### src/rtl/config_chain_loader_if.sv
// rtl/config_chain_loader_if.sv - host byte stream, readback and programming-chain signals of the loader
interface config_chain_loader_if;
    logic       start;
    logic [7:0] byte_in;
    logic       byte_valid;
    logic       byte_ready;
    logic       prog_in;
    logic       prog_clk;
    logic       prog_en;
    logic       prog_out;
    logic [7:0] rd_data;
    logic       rd_valid;
    logic       busy;
    logic       done;

    modport master (
        output start, byte_in, byte_valid, prog_out,
        input  byte_ready, prog_in, prog_clk, prog_en, rd_data, rd_valid, busy, done
    );

    modport slave (
        input  start, byte_in, byte_valid, prog_out,
        output byte_ready, prog_in, prog_clk, prog_en, rd_data, rd_valid, busy, done
    );
endinterface

### src/rtl/config_chain_loader.sv
// rtl/config_chain_loader.sv - byte-fed serial configuration chain loader with prog_out readback
module config_chain_loader #(
    parameter int CHAIN_LEN = 175,
    parameter int DIV       = 2
) (
    input  logic                clk,
    input  logic                rst_n,
    config_chain_loader_if.slave bus
);
    localparam int              BCW     = $clog2(CHAIN_LEN + 1);
    localparam logic [7:0]      PH_LAST = 8'(DIV - 1);
    localparam logic [BCW-1:0]  BC_LAST = BCW'(CHAIN_LEN);

    typedef enum logic [2:0] {IDLE, FETCH, LOW, HIGH, DONE} state_t;

    state_t         state, state_nxt;
    logic [7:0]     phase;
    logic [BCW-1:0] bit_count;
    logic [2:0]     bit_idx;
    logic [7:0]     shreg;
    logic [7:0]     rd_shift;
    logic           phase_end;
    logic           chain_full;
    logic           byte_end;

    assign phase_end  = (phase == PH_LAST);
    assign chain_full = (bit_count == BC_LAST);
    assign byte_end   = (bit_idx == 3'd7);

    always_ff @(posedge clk or negedge rst_n) begin
        if (!rst_n) state <= IDLE;
        else        state <= state_nxt;
    end

    always_comb begin
        state_nxt = state;
        case (state)
            IDLE:    if (bus.start) state_nxt = FETCH;
            FETCH:   if (bus.byte_valid) state_nxt = LOW;
            LOW:     if (phase_end) state_nxt = HIGH;
            HIGH: begin
                if (phase_end) begin
                    if (chain_full)    state_nxt = DONE;
                    else if (byte_end) state_nxt = FETCH;
                    else               state_nxt = LOW;
                end
            end
            DONE:    state_nxt = IDLE;
            default: state_nxt = IDLE;
        endcase
    end

    always_comb begin
        bus.byte_ready = 1'b0;
        bus.prog_clk   = 1'b0;
        bus.prog_en    = 1'b0;
        bus.busy       = 1'b0;
        bus.done       = 1'b0;
        case (state)
            FETCH: begin
                bus.byte_ready = 1'b1;
                bus.prog_en    = 1'b1;
                bus.busy       = 1'b1;
            end
            LOW: begin
                bus.prog_en = 1'b1;
                bus.busy    = 1'b1;
            end
            HIGH: begin
                bus.prog_clk = 1'b1;
                bus.prog_en  = 1'b1;
                bus.busy     = 1'b1;
            end
            DONE:    bus.done = 1'b1;
            default: ;
        endcase
    end

    // Datapath: prog_in only moves on entry to LOW, so the chain sees a stable bit across the whole period.
    always_ff @(posedge clk or negedge rst_n) begin
        if (!rst_n) begin
            phase        <= 8'd0;
            bit_count    <= '0;
            bit_idx      <= 3'd0;
            shreg        <= 8'd0;
            rd_shift     <= 8'd0;
            bus.prog_in  <= 1'b0;
            bus.rd_data  <= 8'd0;
            bus.rd_valid <= 1'b0;
        end else begin
            bus.rd_valid <= 1'b0;
            phase <= ((state == LOW || state == HIGH) && !phase_end) ? phase + 8'd1 : 8'd0;
            case (state)
                IDLE: begin
                    if (bus.start) begin
                        bit_count <= '0;
                        bit_idx   <= 3'd0;
                    end
                end
                FETCH: begin
                    if (bus.byte_valid) begin
                        shreg       <= bus.byte_in;
                        bus.prog_in <= bus.byte_in[0];
                        bit_idx     <= 3'd0;
                        rd_shift    <= 8'd0;
                    end
                end
                LOW: begin
                    // The bit about to fall off the chain end is captured just before the rising edge.
                    if (phase_end) begin
                        rd_shift[bit_idx] <= bus.prog_out;
                        bit_count         <= bit_count + BCW'(1);
                    end
                end
                HIGH: begin
                    if (phase_end) begin
                        if (chain_full || byte_end) begin
                            bus.rd_valid <= 1'b1;
                            bus.rd_data  <= rd_shift;
                        end else begin
                            bit_idx     <= bit_idx + 3'd1;
                            bus.prog_in <= shreg[bit_idx + 3'd1];
                        end
                    end
                end
                default: ;
            endcase
        end
    end
endmodule

### src/flat_wrapper.sv
// flat-port wrapper written by rule: the top's interface ports become plain ports
module config_chain_loader_flat 
#(
    parameter int CHAIN_LEN = 175,
    parameter int DIV       = 2
)
  (clk, rst_n, bus_start, bus_byte_in, bus_byte_valid, bus_prog_out, bus_byte_ready, bus_prog_in, bus_prog_clk, bus_prog_en, bus_rd_data, bus_rd_valid, bus_busy, bus_done);
  config_chain_loader_if bus_i ();
  input  logic clk;
  input  logic rst_n;
  input wire logic [$bits(bus_i.start)-1:0] bus_start;
  input wire logic [$bits(bus_i.byte_in)-1:0] bus_byte_in;
  input wire logic [$bits(bus_i.byte_valid)-1:0] bus_byte_valid;
  input wire logic [$bits(bus_i.prog_out)-1:0] bus_prog_out;
  output wire logic [$bits(bus_i.byte_ready)-1:0] bus_byte_ready;
  output wire logic [$bits(bus_i.prog_in)-1:0] bus_prog_in;
  output wire logic [$bits(bus_i.prog_clk)-1:0] bus_prog_clk;
  output wire logic [$bits(bus_i.prog_en)-1:0] bus_prog_en;
  output wire logic [$bits(bus_i.rd_data)-1:0] bus_rd_data;
  output wire logic [$bits(bus_i.rd_valid)-1:0] bus_rd_valid;
  output wire logic [$bits(bus_i.busy)-1:0] bus_busy;
  output wire logic [$bits(bus_i.done)-1:0] bus_done;
  assign bus_i.start = bus_start;
  assign bus_i.byte_in = bus_byte_in;
  assign bus_i.byte_valid = bus_byte_valid;
  assign bus_i.prog_out = bus_prog_out;
  assign bus_byte_ready = bus_i.byte_ready;
  assign bus_prog_in = bus_i.prog_in;
  assign bus_prog_clk = bus_i.prog_clk;
  assign bus_prog_en = bus_i.prog_en;
  assign bus_rd_data = bus_i.rd_data;
  assign bus_rd_valid = bus_i.rd_valid;
  assign bus_busy = bus_i.busy;
  assign bus_done = bus_i.done;
  config_chain_loader #(.CHAIN_LEN(CHAIN_LEN), .DIV(DIV)) u_core (.clk(clk), .rst_n(rst_n), .bus(bus_i));
endmodule
### config.mk
export PLATFORM = ihp-sg13g2
export DESIGN_NAME = config_chain_loader_flat
export DESIGN_NICKNAME = d
export VERILOG_FILES = /design/src/rtl/config_chain_loader_if.sv /design/src/rtl/config_chain_loader.sv /design/src/flat_wrapper.sv
export SDC_FILE = /design/constraint.sdc
export NUM_CORES = 1
export LEC_CHECK = 0
export BUFFER_PORTS_ARGS = -buffer_cell sg13g2_buf_2
export CORE_MARGIN = 22
export CORE_UTILIZATION = 40
export DETAILED_ROUTE_END_ITERATION = 8
export PLACE_DENSITY = 0.65
export SYNTH_ARGS = -nofsm -noshare
export SYNTH_HDL_FRONTEND = slang
export SYNTH_SLANG_ARGS = --single-unit
### constraint.sdc
create_clock -name clk -period 1.85 [get_ports clk]
set_input_delay 0.0925 -clock clk [delete_from_list [all_inputs] [get_ports clk]]
set_output_delay 0.0925 -clock clk [all_outputs]
set_load 0.1 [all_outputs]
==> run metrics <==
outcome=complete, no violations; Chip Width=~150 µm; number of warning messages in the yosys log=1; final weighted congestion in routability-driven placement=0.506; Top-Level Pins=28; most common library cell in the layout ignoring fill and taps=sg13g2_dfrbpq_1; top achievable clock speed=around 0.75 GHz; path class of the lowest-slack min-delay path=in2reg; setup repair after global routing missed its margin=false; worst voltage drop across the vdd grid=5.29 mV; P&R area growth vs syn=8.12%; actual slew at the worst max-slew pin=440 ps; end of the worst hold path=u_core.shreg[4]; setup TNS after final layout=0 ps; r2r startpoint=u_core.state[2]; leakage power summed over all cells=386 nW; startpoint kind of the worst setup timing path=register; number of core rows=27; die area=22300 µm²; Period minus WS final=1340 ps; per-instance average area after synthesis=18.7 µm²; number of global-route vias before repair=~1800; ratio of total power to cell area=732 nW/µm²; final clock period utilization by the worst path=0.723; Worst Setup End Kind=register; part of the Yosys area used for sequential elements=0.531; HPWL after DPL=a little over 5000 µm; cell type contributing the most total cell area after synthesis=sg13g2_dfrbpq_1; largest net degree at the start of global routing=9; worst min-delay path startpoint=bus_byte_in[4]; flops & latches, synth=48; Avg Vias per Cell=about 6.1; worst max-slew margin expressed relative to the limit=0.824; number of vias after detailed routing=1707; overall fraction of global-route tracks in use=0.0437; number of max-cap violations=0; worst-skew pair later-pin latency=230 ps; R2R cell count=5; primary flip-flop cell chosen by synthesis mapping=sg13g2_dfrbpq_1; Area contributors post-synth=sg13g2_dfrbpq_1, sg13g2_mux2_1, sg13g2_nor2_1, sg13g2_o21ai_1, sg13g2_nand2_1; Reg2Reg Capture Point=u_core.rd_shift[0]; Max H-tree Level=3; Post-Syn Area=4430 µm²; delay of the slowest cell on the worst path=310 ps; Post-Synthesis Cells=237; wire length reported by the detailed router=6740 µm; max-fanout violation count=0; Ant. Diodes=0; setup-violating endpoint count in the final report=0; utilization after layout=0.448; number of well taps=0; drt drc=0; first-pass iteration count of the detailed router=4; number of buffer and inverter stages on the critical path=0; wire length of the first global-routing pass=roughly 11000 µm; most frequent cells in the layout=sg13g2_dfrbpq_1, sg13g2_buf_2, sg13g2_nor2_1; clock buffers created by TritonCTS=9; number of pins with negative max-slew slack in the final report=0; total global routing overflow=0; worst hold path stage count=2; post-synthesis net count=250; number of distinct library cell variants in the gate-level netlist after synthesis=36; cell with the largest stage delay on the worst path=sg13g2_nand3_1; worst endpoint required time=1970 ps; Critical Path AT=1450 ps; post-route ant nets=0; number of inserted filler cells in the final layout=roughly 660; deepest clock path buffer count=2; Cell Chain, Critical Path=nand2b_2, nor2_1, nand3_1, nor4_1, a21o_1; number of nets in the layout=just under 300; endpoints failing hold=0; total design power=3.50 mW; path type of the worst setup path=reg2reg; share of the synthesized area in the top cell type=0.531; DRC violation total after the first TritonRoute iteration=84; buffer cell driving the clock tree root=sg13g2_buf_4; setup repair bufs after CTS=0; CTS sink cnt=48; Initial Util=0.414; post_cts resized=0; initial antenna violation count=0; clock transition at the registers of the reported paths=roughly 50 ps; hold-fix buffer count after cts=0; overall die height=149 µm; detail-routed net length per standard cell=24.2 µm; IO buf count=27; worst clock skew=5.10 ps; core area=approximately 11000 µm²; clock tree from TritonCTS=built; maximum fanout along the worst path=7; share of cells above drive strength 1=0.158; register-to-register setup slack=510 ps; cell class contributing the biggest share of worst-path delay=simple AND/OR/NAND/NOR gates
## cell type report
| class | count | area, µm² | area share |
|---|---|---|---|
| Timing Repair Buffer | 46 | 383 | 0.0800 |
| Clock buffer | 9 | 131 | 0.0273 |
| Inverter | 10 | 54.4 | 0.0114 |
| Sequential cell | 48 | 2350 | 0.491 |
| Multi-Input combinational cell | 166 | 1870 | 0.390 |
## power by group
| group | internal [mW] | switching (mW) | total (mW) |
|---|---|---|---|
| logic | 0.434 | 0.693 | 1.13 |
| registers | 1.84 | 0.145 | 1.98 |
| clock network | 0.179 | 0.212 | 0.391 |
| total | 2.45 | 1.05 | 3.50 |
## how the worst max path moves through the flow
stage	startpoint	to	slack, ps	cells after the start
floorplan	u_core.state[0]	bus_prog_en	280	4
global route	u_core.state[2]	u_core.rd_shift[0]	370	5
global placement	u_core.state[2]	u_core.rd_shift[0]	500	5
detailed placement	u_core.state[2]	u_core.rd_shift[4]	520	5
CTS	u_core.state[2]	u_core.rd_shift[4]	500	5
finish	u_core.state[2]	u_core.rd_shift[0]	510	5
## layer usage
| layer | vias up | global-route usage | routed length (µm) |
|---|---|---|---|
| Metal3 | 26 | 0.0791 | 3230 |
| Metal2 | 743 | 0.0940 | 3350 |
| Metal4 | 0 | 0.00359 | 158 |
| Metal5 | - | 0 | 0 |
| Metal1 | 938 | - | - |
## state kept, by name, summed over array words and instances, names as in the netlist
name,count
u_core.bit_count,8
u_core.bit_idx,3
u_core.bus.prog_in,1
u_core.bus.rd_data,8
u_core.bus.rd_valid,1
u_core.phase,8
u_core.rd_shift,8
u_core.shreg,8
u_core.state,3
## worst register-to-register path, stage by stage (launching register included)
cell and delay, ps:
sg13g2_dfrbpq_1 210, sg13g2_nand2b_2 170, sg13g2_nor2_1 240, sg13g2_nand3_1 310, sg13g2_nor4_1 170, sg13g2_a21o_1 110
## logic make-up (layout without fill, tap and decap cells)
family | count (synthesis) | count (layout) | synth area share
buf+inv | 23 | 65 | 0.0472
compound gates | 32 | 32 | 0.0771
mux | 23 | 23 | 0.0988
simple gates | 98 | 98 | 0.203
xor+xnor | 13 | 13 | 0.0426
flops | 48 | 48 | 0.531
## synthesized netlist by cell type, drive strengths merged, types with 4 or more instances
library cell / n
a21o: 8
a21oi: 5
buf: 13
dfrbpq: 48
inv: 10
mux2: 22
nand2: 17
nand2b: 4
nand3: 8
nand4: 5
nor2: 27
nor2b: 9
nor3: 9
nor4: 5
o21ai: 14
xnor2: 6
xor2: 7
## through the flow
step | hold WS (ps) | worst slack, ps | cells | area, µm²
final | 49.8 | 512 | 279 | 4780
after global routing | 23.5 | 375 | 279 | 4780
after CTS | 39.0 | 502 | 279 | 4780
after detailed placement | 282 | 518 | 270 | 4650
after global placement | 282 | 496 | 270 | 4650
after floorplan | 190 | 276 | 237 | 4430
Note: power is estimated with default switching activity, not from simulation.
